===== src/rtl/aibnd_red_pkg.sv =====
// Shared types and default parameters for the redundancy shift control slice.
package aibnd_red_pkg;

  localparam int unsigned NPAD_DEF        = 24;
  localparam int unsigned IDX_W_DEF       = 5;
  localparam int unsigned QUIESCE_CYC_DEF = 4;
  localparam int unsigned SETTLE_CYC_DEF  = 8;
  localparam int unsigned CNT_W_DEF       = 4;

  // Sequencer phases; encodings kept fixed so state dumps match the legacy block.
  typedef enum logic [1:0] {
    IDLE    = 2'd0,
    QUIESCE = 2'd1,
    APPLY   = 2'd2,
    SETTLE  = 2'd3
  } red_state_t;

endpackage


===== src/rtl/aibnd_red_therm_dec.sv =====
// Failing-pad index to thermometer shift-vector decoder with range check.
module aibnd_red_therm_dec
  import aibnd_red_pkg::*;
#(
  parameter int unsigned NPAD  = NPAD_DEF,
  parameter int unsigned IDX_W = IDX_W_DEF
) (
  input  logic             i_red_en,
  input  logic [IDX_W-1:0] i_fail_idx,
  output logic [NPAD-1:0]  o_therm,
  output logic             o_oor
);

  // Every pad at or above the failing index shifts; nothing shifts when disabled.
  always_comb begin
    o_therm = '0;
    o_oor   = i_red_en && (32'(i_fail_idx) >= NPAD);
    for (int unsigned i = 0; i < NPAD; i++) begin
      o_therm[i] = i_red_en && (i >= 32'(i_fail_idx));
    end
  end

endmodule


===== src/rtl/aibnd_red_shift_ctrl.sv =====
// Redundancy clock-mux control: accepts configuration requests and applies
// them behind a gate / apply / settle sequence so mux selects only move
// while downstream clocks are gated.
module aibnd_red_shift_ctrl
  import aibnd_red_pkg::*;
#(
  parameter int unsigned NPAD        = NPAD_DEF,
  parameter int unsigned IDX_W       = IDX_W_DEF,
  parameter int unsigned QUIESCE_CYC = QUIESCE_CYC_DEF,
  parameter int unsigned SETTLE_CYC  = SETTLE_CYC_DEF,
  parameter int unsigned CNT_W       = CNT_W_DEF
) (
  input  logic             i_clk,
  input  logic             i_reset,
  input  logic             i_cfg_valid,
  output logic             o_cfg_ready,
  input  logic             i_cfg_red_en,
  input  logic [IDX_W-1:0] i_cfg_fail_idx,
  input  logic             i_cfg_jtag_clksel,
  output logic [NPAD-1:0]  o_shift_en,
  output logic             o_jtag_clksel,
  output logic             o_clk_gate_en,
  output logic             o_busy,
  output logic             o_cfg_err
);

  red_state_t       r_state;
  logic [CNT_W-1:0] r_cnt;
  logic [NPAD-1:0]  r_pend_shift;
  logic             r_pend_jtag;
  logic [NPAD-1:0]  r_shift_en;
  logic             r_jtag_clksel;
  logic             r_clk_gate_en;
  logic             r_busy;
  logic             r_cfg_ready;
  logic             r_cfg_err;

  logic [NPAD-1:0]  w_therm;
  logic             w_oor;
  logic             w_accept;
  logic             w_noop;

  aibnd_red_therm_dec #(
    .NPAD  (NPAD),
    .IDX_W (IDX_W)
  ) u_dec (
    .i_red_en   (i_cfg_red_en),
    .i_fail_idx (i_cfg_fail_idx),
    .o_therm    (w_therm),
    .o_oor      (w_oor)
  );

  // Handshake qualification: ready is only ever high in IDLE.
  always_comb begin
    w_accept = i_cfg_valid && r_cfg_ready;
    w_noop   = (w_therm == r_shift_en) && (i_cfg_jtag_clksel == r_jtag_clksel);
  end

  // Sequencer: gate clocks, wait, swap selects, wait, ungate.
  always_ff @(posedge i_clk) begin
    if (i_reset) begin
      r_state       <= IDLE;
      r_cnt         <= '0;
      r_pend_shift  <= '0;
      r_pend_jtag   <= 1'b0;
      r_shift_en    <= '0;
      r_jtag_clksel <= 1'b0;
      r_clk_gate_en <= 1'b1;
      r_busy        <= 1'b0;
      r_cfg_ready   <= 1'b1;
      r_cfg_err     <= 1'b0;
    end else begin
      r_cfg_err <= 1'b0;
      unique case (r_state)
        IDLE: begin
          if (w_accept) begin
            if (w_oor) begin
              r_cfg_err <= 1'b1;
            end else if (!w_noop) begin
              r_pend_shift  <= w_therm;
              r_pend_jtag   <= i_cfg_jtag_clksel;
              r_state       <= QUIESCE;
              r_cnt         <= CNT_W'(QUIESCE_CYC - 1);
              r_clk_gate_en <= 1'b0;
              r_busy        <= 1'b1;
              r_cfg_ready   <= 1'b0;
            end
          end
        end
        QUIESCE: begin
          if (r_cnt == '0) begin
            r_state <= APPLY;
          end else begin
            r_cnt <= r_cnt - 1'b1;
          end
        end
        APPLY: begin
          r_shift_en    <= r_pend_shift;
          r_jtag_clksel <= r_pend_jtag;
          r_state       <= SETTLE;
          r_cnt         <= CNT_W'(SETTLE_CYC - 1);
        end
        SETTLE: begin
          if (r_cnt == '0) begin
            r_state       <= IDLE;
            r_clk_gate_en <= 1'b1;
            r_busy        <= 1'b0;
            r_cfg_ready   <= 1'b1;
          end else begin
            r_cnt <= r_cnt - 1'b1;
          end
        end
        default: r_state <= IDLE;
      endcase
    end
  end

  assign o_cfg_ready   = r_cfg_ready;
  assign o_shift_en    = r_shift_en;
  assign o_jtag_clksel = r_jtag_clksel;
  assign o_clk_gate_en = r_clk_gate_en;
  assign o_busy        = r_busy;
  assign o_cfg_err     = r_cfg_err;

endmodule


===== config.mk =====
export PLATFORM = ihp-sg13g2
export DESIGN_NAME = aibnd_red_shift_ctrl
export DESIGN_NICKNAME = d
export VERILOG_FILES = /design/src/rtl/aibnd_red_pkg.sv /design/src/rtl/aibnd_red_therm_dec.sv /design/src/rtl/aibnd_red_shift_ctrl.sv
export SDC_FILE = /design/constraint.sdc
export NUM_CORES = 1
export LEC_CHECK = 0
export BUFFER_PORTS_ARGS = -buffer_cell sg13g2_buf_4
export CAP_MARGIN = 20
export CORE_UTILIZATION = 40
export CTS_CLUSTER_DIAMETER = 80
export CTS_CLUSTER_SIZE = 7
export DETAILED_ROUTE_END_ITERATION = 12
export GPL_ROUTABILITY_DRIVEN = 0
export PLACE_DENSITY = 0.63
export SYNTH_ARGS = -nofsm -noshare
export SYNTH_HDL_FRONTEND = slang
export SYNTH_SLANG_ARGS = --single-unit
export TNS_END_PERCENT = 100

===== constraint.sdc =====
create_clock -name i_clk -period 3.7 [get_ports i_clk]
set_input_delay 0.925 -clock i_clk [delete_from_list [all_inputs] [get_ports i_clk]]
set_output_delay 0.925 -clock i_clk [all_outputs]
set_load 0.01 [all_outputs]

===== ihp-sg13g2_excerpts/config.mk =====
# From ihp-sg13g2/config.mk (excerpt)
# The design's config.mk overrides what is set with ?=.
export DONT_USE_CELLS += \
sg13g2_lgcp_1 \
sg13g2_sighold \
sg13g2_slgcp_1 \
sg13g2_dfrbp_2
export IO_PLACER_V ?= Metal2
export IO_PLACER_H ?= Metal3
export CORE_MARGIN ?= 17.5
export PLACE_DENSITY ?= 0.65
export MIN_ROUTING_LAYER    ?= Metal2
export MAX_ROUTING_LAYER    ?= Metal5

===== ihp-sg13g2_excerpts/tech.lef =====
# From ihp-sg13g2/lef/sg13g2_tech.lef (excerpt)
LAYER Metal2
  TYPE ROUTING ;
  DIRECTION VERTICAL ;
  PITCH 0.48 ;
  WIDTH 0.20 ;
END Metal2
LAYER Metal3
  TYPE ROUTING ;
  DIRECTION HORIZONTAL ;
  PITCH 0.42 ;
  WIDTH 0.20 ;
END Metal3
LAYER Metal4
  TYPE ROUTING ;
  DIRECTION VERTICAL ;
  PITCH 0.48 ;
  WIDTH 0.20 ;
END Metal4
LAYER Metal5
  TYPE ROUTING ;
  DIRECTION HORIZONTAL ;
  PITCH 0.42 ;
  WIDTH 0.20 ;
END Metal5
# From ihp-sg13g2/lef/sg13g2_stdcell.lef (excerpt)
SITE CoreSite
  CLASS CORE ;
  SIZE 0.48 BY 3.78 ;
END CoreSite

===== ihp-sg13g2_excerpts/setRC.tcl =====
# From ihp-sg13g2/setRC.tcl (excerpt)
# kohm/um and pF/um, for estimates until the routed wires are extracted.
set_layer_rc -layer Metal2 -resistance 2.53519E-03 -capacitance 1.69121E-04
set_layer_rc -layer Metal3 -resistance 1.54329E-03 -capacitance 1.82832E-04
set_layer_rc -layer Metal4 -resistance 6.31424E-04 -capacitance 1.66454E-04
set_layer_rc -layer Metal5 -resistance 6.84051E-04 -capacitance 8.57431E-05
set_wire_rc -signal -resistance 2.07259E-03 -capacitance 1.73072E-04
set_wire_rc -clock -resistance 2.48603E-03 -capacitance 1.44812E-04

===== ihp-sg13g2_excerpts/cells.lib =====
/* Parts of the Liberty data used for synthesis and timing (excerpt, values as in the source).
   Cells: for some kinds of gate, the type with the most instances after synthesis of the first run.
   It also covers part of the worst setup path after layout of the first run. Delay tables are given
   for some arcs of that path, cut to the rows and columns near its slews and loads. Where several
   tables fit an arc's edges, the slowest sets its delay; tables that set no delay on this path are
   left out. Other cells, attributes and tables are omitted. */
/* ihp-sg13g2/lib/sg13g2_stdcell_typ_1p20V_25C.lib */
library (sg13g2_stdcell_typ_1p20V_25C) {
  delay_model : table_lookup;
  capacitive_load_unit (1,pf);
  leakage_power_unit : "1pW";
  time_unit : "1ns";
  voltage_unit : "1V";
  nom_temperature : 25;
  nom_voltage : 1.2;
  operating_conditions (sg13g2_stdcell_typ_1p20V_25C) {
    process : 1;
    temperature : 25;
    voltage : 1.2;
  }
  lu_table_template (TIMING_DELAY_7x7ds1) {
    variable_1 : input_net_transition;
    variable_2 : total_output_net_capacitance;
  }
  cell (sg13g2_a21oi_1) {
    area : 9.072;
    cell_leakage_power : 114.477;
    pin (Y) {
      direction : "output";
      function : "!((A1*A2)+B1)";
    }
    pin (A1) {
      direction : "input";
      capacitance : 0.00301392;
      rise_capacitance : 0.00298592;
      fall_capacitance : 0.00304192;
    }
    pin (A2) {
      direction : "input";
      capacitance : 0.00304949;
      rise_capacitance : 0.00309582;
      fall_capacitance : 0.00300316;
    }
    pin (B1) {
      direction : "input";
      capacitance : 0.00287829;
      rise_capacitance : 0.0029488;
      fall_capacitance : 0.00280779;
    }
  }
  cell (sg13g2_a221oi_1) {
    area : 14.5152;
    pin (Y) {
      direction : "output";
      function : "!((A1*A2)+(B1*B2)+C1)";
      timing () {
        related_pin : "B1";
        timing_sense : negative_unate;
        timing_type : combinational;
        when : "(A1 * !A2 * B2 * !C1)";
        cell_rise (TIMING_DELAY_7x7ds1) {
          index_1 ("0.0186, 0.0966");
          index_2 ("0.001, 0.0234");
          values ( \
            "0.0954356, 0.296232", \
            "0.122105, 0.32595" \
          );
        }
      }
    }
    pin (A1) {
      direction : "input";
      capacitance : 0.00296655;
      rise_capacitance : 0.00294125;
      fall_capacitance : 0.00299185;
    }
    pin (A2) {
      direction : "input";
      capacitance : 0.00300247;
      rise_capacitance : 0.00305076;
      fall_capacitance : 0.00295419;
    }
    pin (B1) {
      direction : "input";
      capacitance : 0.00292453;
      rise_capacitance : 0.00291621;
      fall_capacitance : 0.00293285;
    }
    pin (B2) {
      direction : "input";
      capacitance : 0.00302059;
      rise_capacitance : 0.00308525;
      fall_capacitance : 0.00295594;
    }
    pin (C1) {
      direction : "input";
      capacitance : 0.0028559;
      rise_capacitance : 0.00293337;
      fall_capacitance : 0.00277843;
    }
  }
  cell (sg13g2_dfrbpq_1) {
    area : 48.9888;
    cell_leakage_power : 510.516;
    pin (Q) {
      direction : "output";
      function : "IQ";
    }
    pin (CLK) {
      direction : "input";
      capacitance : 0.00276968;
      rise_capacitance : 0.00296935;
      fall_capacitance : 0.00253673;
    }
    pin (D) {
      direction : "input";
      capacitance : 0.00141962;
      rise_capacitance : 0.00140953;
      fall_capacitance : 0.00142972;
    }
    pin (RESET_B) {
      direction : "input";
      capacitance : 0.00508666;
      rise_capacitance : 0.00509659;
      fall_capacitance : 0.00507838;
    }
    ff (IQ,IQN) {
      clear : "RESET_B'";
      clocked_on : "CLK";
      next_state : "D";
    }
  }
  cell (sg13g2_inv_1) {
    area : 5.4432;
    pin (Y) {
      direction : "output";
      function : "!(A)";
      timing () {
        related_pin : "A";
        timing_sense : negative_unate;
        timing_type : combinational;
        cell_fall (TIMING_DELAY_7x7ds1) {
          index_1 ("0.0966, 0.174");
          index_2 ("0.0234, 0.039");
          values ( \
            "0.11785, 0.155482", \
            "0.151895, 0.196172" \
          );
        }
      }
    }
    pin (A) {
      direction : "input";
      capacitance : 0.00286745;
      rise_capacitance : 0.0029192;
      fall_capacitance : 0.00281571;
    }
  }
  cell (sg13g2_mux2_1) {
    area : 18.144;
    pin (X) {
      direction : "output";
      function : "(!S*A0)+(S*A1)";
      timing () {
        related_pin : "A0";
        timing_sense : positive_unate;
        timing_type : combinational;
        cell_fall (TIMING_DELAY_7x7ds1) {
          index_1 ("0.0966, 0.174, 0.3294");
          index_2 ("0.001, 0.0234");
          values ( \
            "0.128783, 0.204304", \
            "0.152721, 0.23051", \
            "0.188436, 0.271403" \
          );
        }
      }
    }
    pin (A0) {
      direction : "input";
      capacitance : 0.00278055;
      rise_capacitance : 0.00282301;
      fall_capacitance : 0.00273808;
    }
    pin (A1) {
      direction : "input";
      capacitance : 0.00288461;
      rise_capacitance : 0.0029269;
      fall_capacitance : 0.00284232;
    }
    pin (S) {
      direction : "input";
      capacitance : 0.00505031;
      rise_capacitance : 0.00509659;
      fall_capacitance : 0.00500403;
    }
  }
  cell (sg13g2_nand2_1) {
    area : 7.2576;
    cell_leakage_power : 81.2456;
    pin (Y) {
      direction : "output";
      function : "!(A*B)";
    }
    pin (A) {
      direction : "input";
      capacitance : 0.00288593;
      rise_capacitance : 0.00292764;
      fall_capacitance : 0.00284422;
    }
    pin (B) {
      direction : "input";
      capacitance : 0.00297812;
      rise_capacitance : 0.00309603;
      fall_capacitance : 0.0028602;
    }
  }
  cell (sg13g2_nor2b_1) {
    area : 9.072;
    cell_leakage_power : 130.258;
    pin (Y) {
      direction : "output";
      function : "!(A+!B_N)";
    }
    pin (A) {
      direction : "input";
      capacitance : 0.00292348;
      rise_capacitance : 0.00299738;
      fall_capacitance : 0.00284958;
    }
    pin (B_N) {
      direction : "input";
      capacitance : 0.00226593;
      rise_capacitance : 0.00229613;
      fall_capacitance : 0.00223574;
    }
  }
  cell (sg13g2_nor4_1) {
    area : 10.8864;
    pin (Y) {
      direction : "output";
      function : "!(A+B+C+D)";
      timing () {
        related_pin : "A";
        timing_sense : negative_unate;
        timing_type : combinational;
        cell_fall (TIMING_DELAY_7x7ds1) {
          index_1 ("0.0966, 0.174, 0.3294, 0.6408");
          index_2 ("0.001, 0.0234");
          values ( \
            "0.0639679, 0.132061", \
            "0.0853392, 0.169681", \
            "0.115183, 0.227509", \
            "0.155886, 0.312346" \
          );
        }
      }
    }
    pin (A) {
      direction : "input";
      capacitance : 0.00298675;
      rise_capacitance : 0.0029524;
      fall_capacitance : 0.00302109;
    }
    pin (B) {
      direction : "input";
      capacitance : 0.003003;
      rise_capacitance : 0.00299387;
      fall_capacitance : 0.00301212;
    }
    pin (C) {
      direction : "input";
      capacitance : 0.00297233;
      rise_capacitance : 0.00298617;
      fall_capacitance : 0.00295848;
    }
    pin (D) {
      direction : "input";
      capacitance : 0.00283259;
      rise_capacitance : 0.00292446;
      fall_capacitance : 0.00274073;
    }
  }
}

; Word-level counts from Yosys, hierarchy flattened
; Cells that the tools add are included.
[totals]
register_bits = 59
input_bits = 10
output_inout_bits = 29
wordCells = 108
[classes]
add_sub_neg = 1
n_lt_le_gt_ge = 25
n_eq_ne = 11
muxes = 22
n_bitwise = 4
n_reduce_logical = 36
[ops]
columns = cell, n
row1 = "4-bit by 5-bit greater-or-equal comparator with 1-bit output, first input constant", 8
row2 = "5-bit greater-or-equal comparator, first input constant", 8
row3 = 1-bit logical AND, 27
row4 = 24-bit == test, 1
row5 = "3-bit by 5-bit greater-or-equal comparator with 1-bit output, first input constant", 4
row6 = 4-bit 2-to-1 mux, 4
row7 = "2-bit != test, second input constant", 6
row8 = 4-bit one-hot mux with 3 select lines, 1
row9 = "1-bit by 5-bit greater-or-equal comparator with 1-bit output, first input constant", 2
row10 = "2-bit by 5-bit greater-or-equal comparator with 1-bit output, first input constant", 2
row11 = 2-bit 2-to-1 mux, 5
row12 = 5-bit AND reduction, 2
row13 = 1-bit 2-to-1 mux, 9
row14 = 2-bit one-hot mux with 4 select lines, 1
row15 = 4-bit AND reduction, 2
row16 = "5-bit greater-or-equal comparator, second input constant", 1
row17 = "2-bit == test, second input constant", 2
row18 = 4-bit zero test, 1
row19 = 1-bit NOT, 4
row20 = 1-bit one-hot mux with 2 select lines, 2
row21 = "4-bit by 1-bit subtractor with 4-bit output, second input constant", 1
row22 = 3-bit OR reduction, 1
row23 = "2-bit by 1-bit == test with 1-bit output, second input constant", 1
row24 = 2-bit zero test, 1
row25 = other kinds (3), 3

; Logic depth before layout (Yosys ltp)
; Gate-level depths: netlist of the first run.
[logic_depth]
ltp_word = 8
mapped_depth = 12
mapped_depth_nobuf = 7

; Cells and area by module
; From an unflattened synthesis of the first run, not the netlist that was laid out.
[hier_totals]
cells_unflattened = 356
area_unflattened_um2 = 5898.6
[modules_own_cells]
columns = mod, n_inst, cells_per_inst, area_per_inst_um2, seq_area_each_um2
row1 = aibnd_red_shift_ctrl, 1, 310, 5465.0, 2890.3
row2 = aibnd_red_therm_dec, 1, 46, 433.6, 0.0

; Worst setup path after synthesis of the first run
; OpenSTA, ideal clock, no wires.
[synth_path]
path_kind = input-to-reg
start = input i_cfg_fail_idx[1]
end = register r_cnt[2]
setup_time_ps = 134
arrival_ps = 2117
required_ps = 3566
slack_ps = 1449
cell_stages = 10
path_buffers = 3
path_cell_list = buf_8 -> or2_1 -> a221oi_1 -> xor2_1 -> nor4_1 -> and4_2 -> a21oi_2 -> buf_8 -> buf_16 -> nor4_2
[synth_between]
elab_chain_len = 6
word_cells_on_any_way = 55
classes_between = order compare: 25 / eq/ne: 3 / reduce/logical: 27
[synth_rtl]
columns = item, line_no
row1 = from (decl), aibnd_red_shift_ctrl.sv:18  ; input logic [IDX_W-1:0] i_cfg_fail_idx,
row2 = 1-bit by 5-bit greater-or-equal comparator with 1-bit output (tied with other cells), aibnd_red_therm_dec.sv:19  ; o_therm[i] = i_red_en && (i >= 32'(i_fail_idx));
row3 = 1-bit logical AND, aibnd_red_therm_dec.sv:19
row4 = 24-bit == test, aibnd_red_shift_ctrl.sv:56  ; w_noop = (w_therm == r_shift_en) && (i_cfg_jtag_clksel == r_jtag_clksel);
row5 = 1-bit logical AND, aibnd_red_shift_ctrl.sv:56
row6 = 2-bit != test (no source line), --
row7 = 4-bit AND reduction (no source line) (*), --
row8 = to (signal assigned), aibnd_red_shift_ctrl.sv:83  ; r_cnt <= CNT_W'(QUIESCE_CYC - 1);
row9 = to (signal assigned), aibnd_red_shift_ctrl.sv:94  ; r_cnt <= r_cnt - 1'b1;
row10 = to (signal assigned), aibnd_red_shift_ctrl.sv:101  ; r_cnt <= CNT_W'(SETTLE_CYC - 1);
row11 = to (decl), aibnd_red_shift_ctrl.sv:28  ; logic [CNT_W-1:0] r_cnt;
; Every way passes the cells marked *; elsewhere a longest branch is shown, timed or not.
; A chain may end at the register's enable or synchronous reset.

; Worst setup path in the final report of the first run
[layout_path]
start = input i_cfg_fail_idx[3]
end = register r_pend_shift[1]
[layout_between]
elab_chain_len = 6
word_cells_on_any_way = 55
classes_between = order compare: 25 / eq/ne: 1 / bitwise: 2 / reduce/logical: 27
[layout_rtl]
columns = item, line_no
row1 = 1-bit by 5-bit greater-or-equal comparator with 1-bit output (tied with other cells), aibnd_red_therm_dec.sv:19
row2 = 1-bit logical AND, aibnd_red_therm_dec.sv:19
row3 = 24-bit == test, aibnd_red_shift_ctrl.sv:56
row4 = 1-bit logical AND, aibnd_red_shift_ctrl.sv:56
row5 = 1-bit NOT (no source line), --
row6 = 4-bit AND reduction (no source line), --
row7 = to (signal assigned), aibnd_red_shift_ctrl.sv:80  ; r_pend_shift <= w_therm;
row8 = to (decl), aibnd_red_shift_ctrl.sv:29  ; logic [NPAD-1:0] r_pend_shift;
; Several ways; a longest one is shown, not always the timed one.

; The excerpt's cells in the synthesized netlist of the first run
[synth_cells_by_type]
columns = cell_type, n, area_um2
row1 = nand2_1, 62, 450.0
row2 = dfrbpq_1, 59, 2890.3
row3 = a21oi_1, 38, 344.7
row4 = nor2b_1, 38, 344.7
row5 = mux2_1, 29, 526.2
row6 = inv_1, 14, 76.2
row7 = a221oi_1, 7, 101.6
row8 = nor4_1, 7, 76.2
row9 = types not in the excerpt (30), 165, 1868.7
row10 = total, 419, 6678.7

; Cell delays on the worst setup path of the routed design of the first run
; Loads are pin plus wire capacitance. Wire resistance can move a delay away from a plain table lookup.
[layout_launch]
path_kind = input-to-reg
port_arrival_ns = 0.9250
[layout_arcs]
columns = cell_type, arc, edge_in_out, wire_delay_in_ns, in_slew_ns, fanout, output_load_pF, arc_delay_ns, t_out_ns
row1 = buf_4, A to X, rise to rise, 0.0000, 0.0001, 5, 0.0250, 0.0803, 1.0053
row2 = buf_1, A to X, rise to rise, 0.0006, 0.0398, 5, 0.0234, 0.1243, 1.1302
row3 = buf_1, A to X, rise to rise, 0.0003, 0.1014, 8, 0.0351, 0.1831, 1.3135
row4 = inv_1, A to Y, rise to fall, 0.0005, 0.1488, 6, 0.0304, 0.1597, 1.4737
row5 = mux2_1, A0 to X, fall to fall, 0.0002, 0.1198, 1, 0.0073, 0.1573, 1.6312
row6 = a221oi_1, B1 to Y, fall to rise, 0.0001, 0.0478, 2, 0.0090, 0.1776, 1.8089
row7 = nor4_1, A to Y, rise to fall, 0.0001, 0.1754, 1, 0.0036, 0.0953, 1.9042
row8 = and3_1, B to X, fall to fall, 0.0000, 0.0613, 3, 0.0152, 0.1225, 2.0267
row9 = a21oi_2, A2 to Y, fall to rise, 0.0002, 0.0580, 6, 0.0380, 0.1760, 2.2028
row10 = buf_2, A to X, rise to rise, 0.0004, 0.1935, 8, 0.0493, 0.1984, 2.4017
row11 = buf_1, A to X, rise to rise, 0.0008, 0.1084, 7, 0.0517, 0.2308, 2.6333
row12 = mux2_1, S to X, rise to fall, 0.0009, 0.2150, 1, 0.0042, 0.2107, 2.8449
[layout_path_end]
arrival_ns = 2.8449
required_ns = 3.9121
slack_ns = 1.0672

==> results.md, run 1 <==
* Number of global-route vias before repair at 3165
* Nets at 548
* Main synth FF type: dfrbpq_1
* Synth Instances at 419
* Fin. Hold Viols at 0
* Metal3 usage at 0.112
* Status: finished with violations
* Initial antenna violation count at 0
* Most frequent cells in the layout: nand2_1 (62), dfrbpq_1 (59), tiehi (59)
* # port buffers at 38
* HPWL after DPL at 10400 um
* Slew @ Worst Pin at 336 ps
* Critical Path Sink Type: register
* CP required at 3910 ps
* GRT Total Usage at 0.0695
* Netlist cell types at 38
* Hold buffer count at cts at 0
* Clk pwr share at 0.296
* Starting density of the core at 0.416
* Global-route wire length before repair at 20800 um
* Overflow left after global routing at 0
* Die Span Y at 164 um
* Die area at 27000 um^2
* Largest family of logic cells by synthesized area: simple AND/OR/NAND/NOR gates
* Violated checks: fanout limit
* Mux cell area share after synthesis at 0.0788
* Die X-Extent at 164 um
* Startpoint Class: input port
* Fmax at 380 MHz
* Max-Cap Viols at 0
* Diode count at 0
* Post-synthesis xor/xnor area fraction at 0.0261
* Antenna Nets Post-Route at 0
* Well Taps at 0
* CTS Buf Count at 17
* Peak supply drop at 0.00375 V
* Slew HR at 0.866
* Area grow syn2layout at 17.1%
* Via density at 5.80
* Switching part of the total at 0.212
* Share of layout cells above drive strength 1 at 0.124
* Mean Syn Cell Area at 15.9 um^2
* Pwr dens at 224 nW/um^2
* Post-synthesis sequential area ratio at 0.433
* Max-fanout violation count at 1
* Busiest layer in global routing: Metal2
* Bufs on Longest Clock Path at 2
* Mapped cell area at 6680 um^2
* Drt first pass iters at 4
* # DRC at 0
* Final setup TNS at 0 ps
* Metal4 usage at 0.000681
* Root buf cell: buf_4
* # resized after CTS at 0
* # rows at 33
* Clock tree from TritonCTS: done
* Clock Latency Late Sink at 330 ps
* Worst Path Max Fanout at 8
* Routed len/inst at 24.0 um
* Critical Path AT at 2840 ps
* Switching power at 0.371 mW
* Post-CTS setup buffers at 0
* Final min period at 2630 ps
* Logic pwr share at 0.158
* Grt Metal2 use at 0.170
* Core Footprint at 16000 um^2
* Synth Register Bits at 59
* Share of power burned in registers at 0.546
* Clk sinks at 59
* Leading cell type in the layout, fill and taps excluded: nand2_1
* Period utilization at 0.712
* Final non-filler cell total at 541
* Yosys warning count at 1
* Worst Skew at 5.03 ps
* Worst setup path class: in2reg
* Setup Viol. Count Final at 0
* Max-slew violation count at 0
* H-tree levels at 4
* Total Wirelength at 13000 um
* CTS clk-pin slew, worst paths at 30 ps
* Largest net degree at the start of global routing at 17
* Vias at 3136
* Simple-gate portion of the synthesized area at 0.266
* DRT iter0 DRCs at 191
* I/O pin cnt at 39
* Worst hold path class: reg2reg
* RSZ-0062 raised after global routing: false
* Leakage Power at 547 nW
* Power Internal at 1.38 mW
* # placed instances at 519
* Compound-gate portion of the synthesized area at 0.108
-- logic make-up after synthesis --
kind of cell              Yosys count
other                               1
AOI/OAI and AO/OA                  71
muxes                              29
buffers and inverters              46
DFF                                59
xor gates and xnor gates           12
and+or+nand+nor                   201
-- final timing paths --
| kind | slack [ps] | to | depth (start not counted) | start |
|---|---|---|---|---|
| worst max-delay path | 1070 | r_pend_shift[1] | 12 | i_cfg_fail_idx[3] |
| worst max register to register | 1860 | r_pend_shift[1] | 9 | o_shift_en[5] |
| worst min-delay path | 290 | o_shift_en[4] | 2 | r_pend_shift[4] |
| worst min register to register | 290 | o_shift_en[4] | 2 | r_pend_shift[4] |
-- power by group through the flow --
stage	Clock, mW	Combinational [mW]	Sequential (mW)
4_1_cts	0.531	0.279	0.956
5_1_grt	0.561	0.308	0.959
3_3_place_gp	0	0.272	0.963
2_1_floorplan	0	0.244	0.954
3_5_place_dp	0	0.277	0.964
6_report	0.518	0.277	0.956
-- layer usage --
metal | routed length [um] | part of all wire
Metal5 | 65 | 0.0050
Metal4 | 458 | 0.035
Metal3 | 5920 | 0.46
Metal2 | 6550 | 0.50
-- area by class of cell --
type                    instances  area, um^2
fillers                       975        8220
multi-input cells             313        3190
flip-flops and latches         59        2890
repair buffers                 74         815
tie cells                      59         428
clock buffers                  17         392
inverters                      14        76.2
clock inverters                 5        27.2
-- synthesized netlist by cell type (2+ instances only) --
master	n	area (um^2)
nor3_1	10	90.7
buf_2	2	18.1
nor2_1	30	218
nand2b_1	7	63.5
a21oi_2	2	29.0
nand2_2	2	21.8
a22oi_1	4	43.4
mux2_1	29	526
inv_1	14	76.2
xnor2_1	8	116
or3_1	3	38.1
or2_1	3	27.2
a21oi_1	38	345
nand4_1	6	65.3
buf_8	9	212
a221oi_1	7	102
nor3_2	2	32.7
xor2_1	4	58.1
nand2_1	62	450
buf_4	2	29.0
buf_1	16	116
a21o_1	5	63.5
buf_16	3	136
o21ai_1	15	136
nor4_1	7	76.2
nor4_2	2	43.5
nor2b_1	38	345
nand3_1	11	99.8
and3_1	2	25.4
dfrbpq_1	59	2890
and2_1	9	81.6
and4_1	2	29.0
-- through the flow --
| stage | utilization | worst slack (ps) | total power [mW] | hold slack, ps | instance area, um^2 |
|---|---|---|---|---|---|
| finish | 0.487 | 1070 | 1.75 | 290 | 7820 |
| global route | 0.487 | 947 | 1.83 | 300 | 7820 |
| CTS | 0.487 | 1070 | 1.77 | 293 | 7820 |
| detailed placement | 0.461 | 727 | 1.24 | 286 | 7400 |
| global placement | 0.461 | 763 | 1.24 | 278 | 7400 |
| floorplan | - | 1450 | 1.20 | 271 | 7100 |
-- state kept, by name, indices dropped and copies added, names as in the netlist --
signal and flops:
o_shift_en 24, o_cfg_err 1, o_busy 1, r_state 2
o_jtag_clksel 1, r_pend_shift 24, r_pend_jtag 1, o_cfg_ready 1
r_cnt 4
-- critical path: stages --
cell	delay (ps)
buf_4	80
buf_1	120
buf_1	180
inv_1	160
mux2_1	160
a221oi_1	180
nor4_1	100
and3_1	120
a21oi_2	180
buf_2	200
buf_1	230
mux2_1	210
Note: power is estimated with default switching activity, not from simulation.
==> inputs of run 2 (changes only) <==
==> constraint.sdc (replaced) <==
create_clock -name i_clk -period 2.5 [get_ports i_clk]
set_input_delay 0.625 -clock i_clk [delete_from_list [all_inputs] [get_ports i_clk]]
set_output_delay 0.625 -clock i_clk [all_outputs]
set_load 0.01 [all_outputs]
==> run 2 against run 1 <==
Net effect: the flow still finishes with violations (fanout limit); setup slack worse by 570 ps; clock skew about the same; combinational power up 50%; power up 49%; hold slack worse by 1.6 ps; first-iteration DRC count down 9.4%; largest power group unchanged; global-route usage up 0.060 points; sequential power up 47%; via count up 1.1%; utilization up 0.42 points; critical path depth down 2.
==> results.md, run 2 (synthesis gave the netlist of run 1 again) <==
* Status: finished with violations (unchanged)
* Violated checks: fanout limit (unchanged)
* Slew HR at 0.868 (was 0.866)
* Via density at 5.80 (about the same)
* Final setup TNS at 0 ps (unchanged)
* CTS clk-pin slew, worst paths at 30 ps (about the same)
* Most frequent cells in the layout: nand2_1 (62), dfrbpq_1 (59), tiehi (59) (unchanged)
* Post-CTS setup buffers at 0 (unchanged)
* # DRC at 0 (unchanged)
* Final non-filler cell total at 547 (was 541)
* Core Footprint at 16000 um^2 (unchanged)
* RSZ-0062 raised after global routing: false (unchanged)
* Cell family with most CP delay: simple AND/OR/NAND/NOR gates (was buffers and inverters)
* Diode count at 0 (unchanged)
* Total Wirelength at 12900 um (was 13000 um)
* Root buf cell: buf_4 (unchanged)
* Fmax at 498 MHz
* Fin area at 7890 um^2 (was 7820 um^2)
* Final Core Density at 0.492 (was 0.487)
* Leakage Power at 550 nW (was 547 nW)
* Starting density of the core at 0.416 (unchanged)
* Well Taps at 0 (unchanged)
* WP buf/inv at 3 (was 6)
* Leading cell type in the layout, fill and taps excluded: nand2_1 (unchanged)
* Max-fanout violation count at 1 (unchanged)
* CP required at 2710 ps (was 3910 ps)
* DRT iter0 DRCs at 173 (was 191)
* Die area at 27000 um^2 (unchanged)
* Worst setup margin at 493 ps (was 1070 ps)
* Hold Path End: o_shift_en[0] (was o_shift_en[4])
* Antenna Nets Post-Route at 0 (unchanged)
* Metal2 WL at 6410 um (was 6550 um)
* Worst R2R Setup Slack at 870 ps (was 1860 ps)
* Fin. Hold Viols at 0 (unchanged)
* Peak supply drop at 0.00685 V (was 0.00375 V)
* HPWL after DPL at 10200 um (was 10400 um)
* Vias at 3170 (was 3136)
* Worst hold path class: reg2reg (unchanged)
* Overflow left after global routing at 0 (unchanged)
* Final min period at 2010 ps
* GRT Total Usage at 0.0701 (was 0.0695)
* WHS at 288 ps (was 290 ps)
* Hold buffer count at cts at 0 (unchanged)
* Hold_sp: r_pend_shift[0] (was r_pend_shift[4])
* Metal3 WL post-DR at 5990 um (was 5920 um)
* Critical Path AT at 2220 ps (was 2840 ps)
* R2r endpoint: r_pend_shift[17] (was r_pend_shift[1])
* Total power at 2.61 mW (was 1.75 mW)
* Initial antenna violation count at 0 (unchanged)
* Worst Skew at 5.18 ps (was 5.03 ps)
* CP max stage delay at 230 ps (about the same)
* Global-route wire length before repair at 21000 um (was 20800 um)
* # port buffers at 38 (unchanged)
* Metal4 wire len at 521 um (was 458 um)
* Slowest cell on crit path: and4_2 (was buf_1)
* FF-to-FF path depth at 8 (was 9)
* Pre-CTS setup slack at 154 ps (was 727 ps)
* Die X-Extent at 164 um (unchanged)
* Routed len/inst at 23.6 um (was 24.0 um)
* Clock Latency Late Sink at 340 ps (was 330 ps)
* Highest Signal Layer: Metal4 (was Metal5)
* Critical Path Sink Type: register (unchanged)
* Startpoint Class: input port (unchanged)
* Worst Path Max Fanout at 8 (unchanged)
* # resized after CTS at 0 (unchanged)
* Worst setup path class: in2reg (unchanged)
* Period utilization at 0.803
* Crit-path cells: buf_4 -> buf_1 -> and2_1 -> a221oi_1 -> xor2_1 -> nor4_1 -> and4_2 -> a21oi_2 -> buf_2 -> mux2_1 (was buf_4 -> buf_1 -> buf_1 -> inv_1 -> mux2_1 -> a221oi_1 -> nor4_1 -> and3_1 -> a21oi_2 -> buf_2 -> buf_1 -> mux2_1)
* Clk sinks at 59 (unchanged)
* Share of layout cells above drive strength 1 at 0.132 (was 0.124)
* Max-Cap Viols at 0 (unchanged)
* # placed instances at 525 (was 519)
* Slew @ Worst Pin at 331 ps (was 336 ps)
* Pwr dens at 330 nW/um^2 (was 224 nW/um^2)
* # rows at 33 (unchanged)
* Bufs on Longest Clock Path at 2 (unchanged)
* H-tree levels at 4 (unchanged)
* I/O pin cnt at 39 (unchanged)
* Die Span Y at 164 um (unchanged)
* CTS Buf Count at 17 (unchanged)
* Clock tree from TritonCTS: done (unchanged)
* Reg2reg start: o_shift_en[5] (unchanged)
* Largest net degree at the start of global routing at 17 (unchanged)
* Area grow syn2layout at 18.1% (was 17.1%)
* Setup Viol. Count Final at 0 (unchanged)
* Number of global-route vias before repair at 3247 (was 3165)
* Nets at 554 (was 548)
* Max-slew violation count at 0 (unchanged)
* WHS Path Cells at 2 (unchanged)
* Post-DP Area at 7470 um^2 (was 7400 um^2)
* Drt first pass iters at 5 (was 4)
## run 2: cell count changes in the layout (fill, tap and decap cells not counted), sizes merged
cell,change
buf,+6
## run 2: worst max-delay path by stage
stage	to	slack, ps	from	depth (start not counted)
after floorplan	r_cnt[2]	550	i_cfg_fail_idx[1]	10
after global placement	r_pend_shift[10]	160	i_cfg_fail_idx[2]	10
after detailed placement	r_pend_shift[17]	150	i_cfg_fail_idx[2]	10
after CTS	r_pend_shift[17]	500	i_cfg_fail_idx[2]	10
after global routing	r_pend_shift[17]	350	i_cfg_fail_idx[2]	10
final	r_pend_shift[17]	490	i_cfg_fail_idx[2]	10
## run 2: final cells by class
cell class	count	area [um^2]
Clock inverter	5	27.2
Tie cell	59	428
Fill cell	944	8160
Multi-Input combinational cell	313	3190
Clock buffer	17	392
Timing Repair Buffer	80	882
Sequential cell	59	2890
Inverter	14	76.2
## run 2: layer usage
layer   global-route usage  vias up
Metal3               0.115      110
Metal4            0.000170        0
Metal1                   -     1662
Metal2               0.171     1398
Metal5                   0        -
## run 2: where the power goes
part	switching (mW)	internal, mW
Sequential	0.0399	1.37
Combinational	0.230	0.185
Clock	0.289	0.488
## run 2: worst register-to-register path, stage by stage, from the launching register on
cell and delay, ps:
dfrbpq_1 240, inv_1 90, mux2_1 170, a221oi_1 180, nor4_1 90, and3_1 120, a21oi_2 210, buf_2 210
mux2_1 200
==> inputs of run 3 (changes only) <==
--- a/config.mk
+++ b/config.mk
@@ -12,7 +12,7 @@
 export CTS_CLUSTER_SIZE = 7
 export DETAILED_ROUTE_END_ITERATION = 12
 export GPL_ROUTABILITY_DRIVEN = 0
-export PLACE_DENSITY = 0.63
+export PLACE_DENSITY = 0.66
 export SYNTH_ARGS = -nofsm -noshare
 export SYNTH_HDL_FRONTEND = slang
 export SYNTH_SLANG_ARGS = --single-unit
==> constraint.sdc (replaced) <==
create_clock -name i_clk -period 1.8 [get_ports i_clk]
set_input_delay 0.45 -clock i_clk [delete_from_list [all_inputs] [get_ports i_clk]]
set_output_delay 0.45 -clock i_clk [all_outputs]
set_load 0.01 [all_outputs]
==> run 3 against run 2 <==
Net effect: the flow still finishes with violations (fanout limit); final area up 6.5%; critical path depth rose by 1; critical path type unchanged; combinational power grew 53%; sequential share of layout area decreased by 2.2 points; clock skew up 4.0 ps; clock-buffer cell count did not move; final cell count up 12%; largest power group unchanged; routed wire length is 8.9% higher; first-iteration DRC count fell by 21%.
==> results.md, run 3 (synthesis gave the netlist of run 1 again) <==
* Status: finished with violations (unchanged)
* Violated checks: fanout limit (unchanged)
* # placed instances at 591 (was 525)
* GRT Total Usage at 0.0747 (was 0.0701)
* Period utilization at 0.969
* Die area at 27000 um^2 (unchanged)
* I/O pin cnt at 39 (unchanged)
* DRT iter0 DRCs at 137 (was 173)
* Slew HR at 0.820 (was 0.868)
* Leakage Power at 515 nW (was 550 nW)
* Max-slew violation count at 0 (unchanged)
* Core Footprint at 16000 um^2 (unchanged)
* Max-fanout violation count at 1 (unchanged)
* Nets at 620 (was 554)
* Leading cell type in the layout, fill and taps excluded: buf_1 (was nand2_1)
* CP endpoint: r_pend_shift[0] (was r_pend_shift[17])
* CTS clk-pin slew, worst paths at 30 ps (about the same)
* WP buf/inv at 4 (was 3)
* RSZ-0062 raised after global routing: false (unchanged)
* Critical Path AT at 1960 ps (was 2220 ps)
* Drt first pass iters at 4 (was 5)
* Die X-Extent at 164 um (unchanged)
* Clk sinks at 59 (unchanged)
* Vias at 3357 (was 3170)
* WHS at 290 ps (was 288 ps)
* Well Taps at 0 (unchanged)
* H-tree levels at 4 (unchanged)
* Bufs on Longest Clock Path at 2 (unchanged)
* Most frequent cells in the layout: buf_1 (91), nand2_1 (62), dfrbpq_1 (59), tiehi (59), buf_4 (43) (was nand2_1 (62), dfrbpq_1 (59), tiehi (59))
* Final min period at 1740 ps
* Via density at 5.48 (was 5.80)
* Worst Skew at 9.18 ps (was 5.18 ps)
* Peak supply drop at 0.00469 V (was 0.00685 V)
* HPWL after DPL at 11300 um (was 10200 um)
* Setup Viol. Count Final at 0 (unchanged)
* Diode count at 0 (unchanged)
* FF-to-FF path depth at 8 (unchanged)
* Worst R2R Setup Slack at 230 ps (was 870 ps)
* Overflow left after global routing at 0 (unchanged)
* Total power at 3.67 mW (was 2.61 mW)
* Fin. Hold Viols at 0 (unchanged)
* Slowest cell on crit path: a21oi_2 (was and4_2)
* Number of global-route vias before repair at 3546 (was 3247)
* Worst Path Max Fanout at 8 (unchanged)
* # DRC at 0 (unchanged)
* Die Span Y at 164 um (unchanged)
* CTS Buf Count at 17 (unchanged)
* Slew @ Worst Pin at 452 ps (was 331 ps)
* Fmax at 573 MHz
* Final non-filler cell total at 613 (was 547)
* Reg2reg start: o_shift_en[5] (unchanged)
* Clock Latency Late Sink at 340 ps (about the same)
* # rows at 33 (unchanged)
* # port buffers at 38 (unchanged)
* Global-route wire length before repair at 22400 um (was 21000 um)
* Cell family with most CP delay: compound AO/OA/AOI/OAI gates (was simple AND/OR/NAND/NOR gates)
* Largest net degree at the start of global routing at 17 (unchanged)
* Clock tree from TritonCTS: done (unchanged)
* Area of the multi-input gates at 3200 um^2 (was 3190 um^2)
* Share of layout cells above drive strength 1 at 0.137 (was 0.132)
* Worst hold path class: reg2reg (unchanged)
* Area grow syn2layout at 25.8% (was 18.1%)
* Startpoint Class: input port (unchanged)
* CP max stage delay at 210 ps (was 230 ps)
* Pwr dens at 437 nW/um^2 (was 330 nW/um^2)
* Antenna Nets Post-Route at 0 (unchanged)
* Max-Cap Viols at 0 (unchanged)
* Storage cell area at 2890 um^2 (unchanged)
* Fill cell total of the finished layout at 963 (was 944)
* WP depth at 11 (was 10)
* Worst setup path class: in2reg (unchanged)
* CP Launch Point: i_cfg_fail_idx[0] (was i_cfg_fail_idx[2])
* CP required at 2010 ps (was 2710 ps)
* Critical Path Sink Type: register (unchanged)
* Total Wirelength at 14100 um (was 12900 um)
* Routed len/inst at 22.9 um (was 23.6 um)
* Starting density of the core at 0.416 (unchanged)
* R2r endpoint: r_pend_shift[0] (was r_pend_shift[17])
* Crit-path cells: buf_4 -> buf_2 -> buf_2 -> o21ai_1 -> a221oi_1 -> a22oi_1 -> a21oi_1 -> and3_1 -> a21oi_2 -> buf_4 -> mux2_1 (was buf_4 -> buf_1 -> and2_1 -> a221oi_1 -> xor2_1 -> nor4_1 -> and4_2 -> a21oi_2 -> buf_2 -> mux2_1)
* Root buf cell: buf_4 (unchanged)
* Initial antenna violation count at 0 (unchanged)
## run 3: cell types whose count changed in the layout (fill, tap and decap cells not counted), sizes merged
cell  change
buf      +66
## run 3: what timing repair did
action	in CTS	in global routing
gates resized for setup	0	1
setup endpoints to repair	0	1
setup buffers	0	0
hold buffers	0	0
## run 3: power breakdown
group          switching, mW  total [mW]  internal [mW]
combinational          0.340       0.637          0.297
clock                  0.391        1.07          0.677
sequential            0.0544        1.96           1.91
## run 3: per-stage QoR
step | utilization | area, um^2 | setup slack (ps) | TNS (ps)
2_1_floorplan | - | 7100 | 23.8 | 0
3_5_place_dp | 0.497 | 7980 | -267 | -6880
6_report | 0.524 | 8400 | 55.9 | 0
4_1_cts | 0.523 | 8400 | 86.8 | 0
3_3_place_gp | 0.497 | 7980 | -216 | -5670
5_1_grt | 0.524 | 8400 | 2.61 | 0
## run 3: layout make-up
type	count	share of cell area
inverters	14	0.00907
clock inverters	5	0.00324
repair buffers	146	0.165
clock buffers	17	0.0467
multi-input cells	313	0.381
flip-flops and latches	59	0.344
tie cells	59	0.0510
## run 3: routing by layer
layer   wire (um)  GRT usage  part of all wire
Metal3       6390      0.123              0.45
Metal4        296          0             0.021
Metal5          5          0           0.00036
Metal2       7380      0.181              0.52
## run 3: how the worst min path moves through the flow
stage,startpoint,to,slack (ps),depth (start not counted)
after floorplan,r_pend_jtag,o_jtag_clksel,270,2
after global placement,r_pend_shift[5],o_shift_en[5],280,2
after detailed placement,r_pend_shift[9],o_shift_en[9],280,2
after CTS,i_cfg_valid,o_cfg_err,280,3
after global routing,i_cfg_valid,o_cfg_err,260,3
final,r_pend_shift[5],o_shift_en[5],290,2
## run 3: worst min-delay path, stage by stage, from the launching register on
cell	delay, ps
dfrbpq_1	170
nand2_1	30
a21oi_1	50
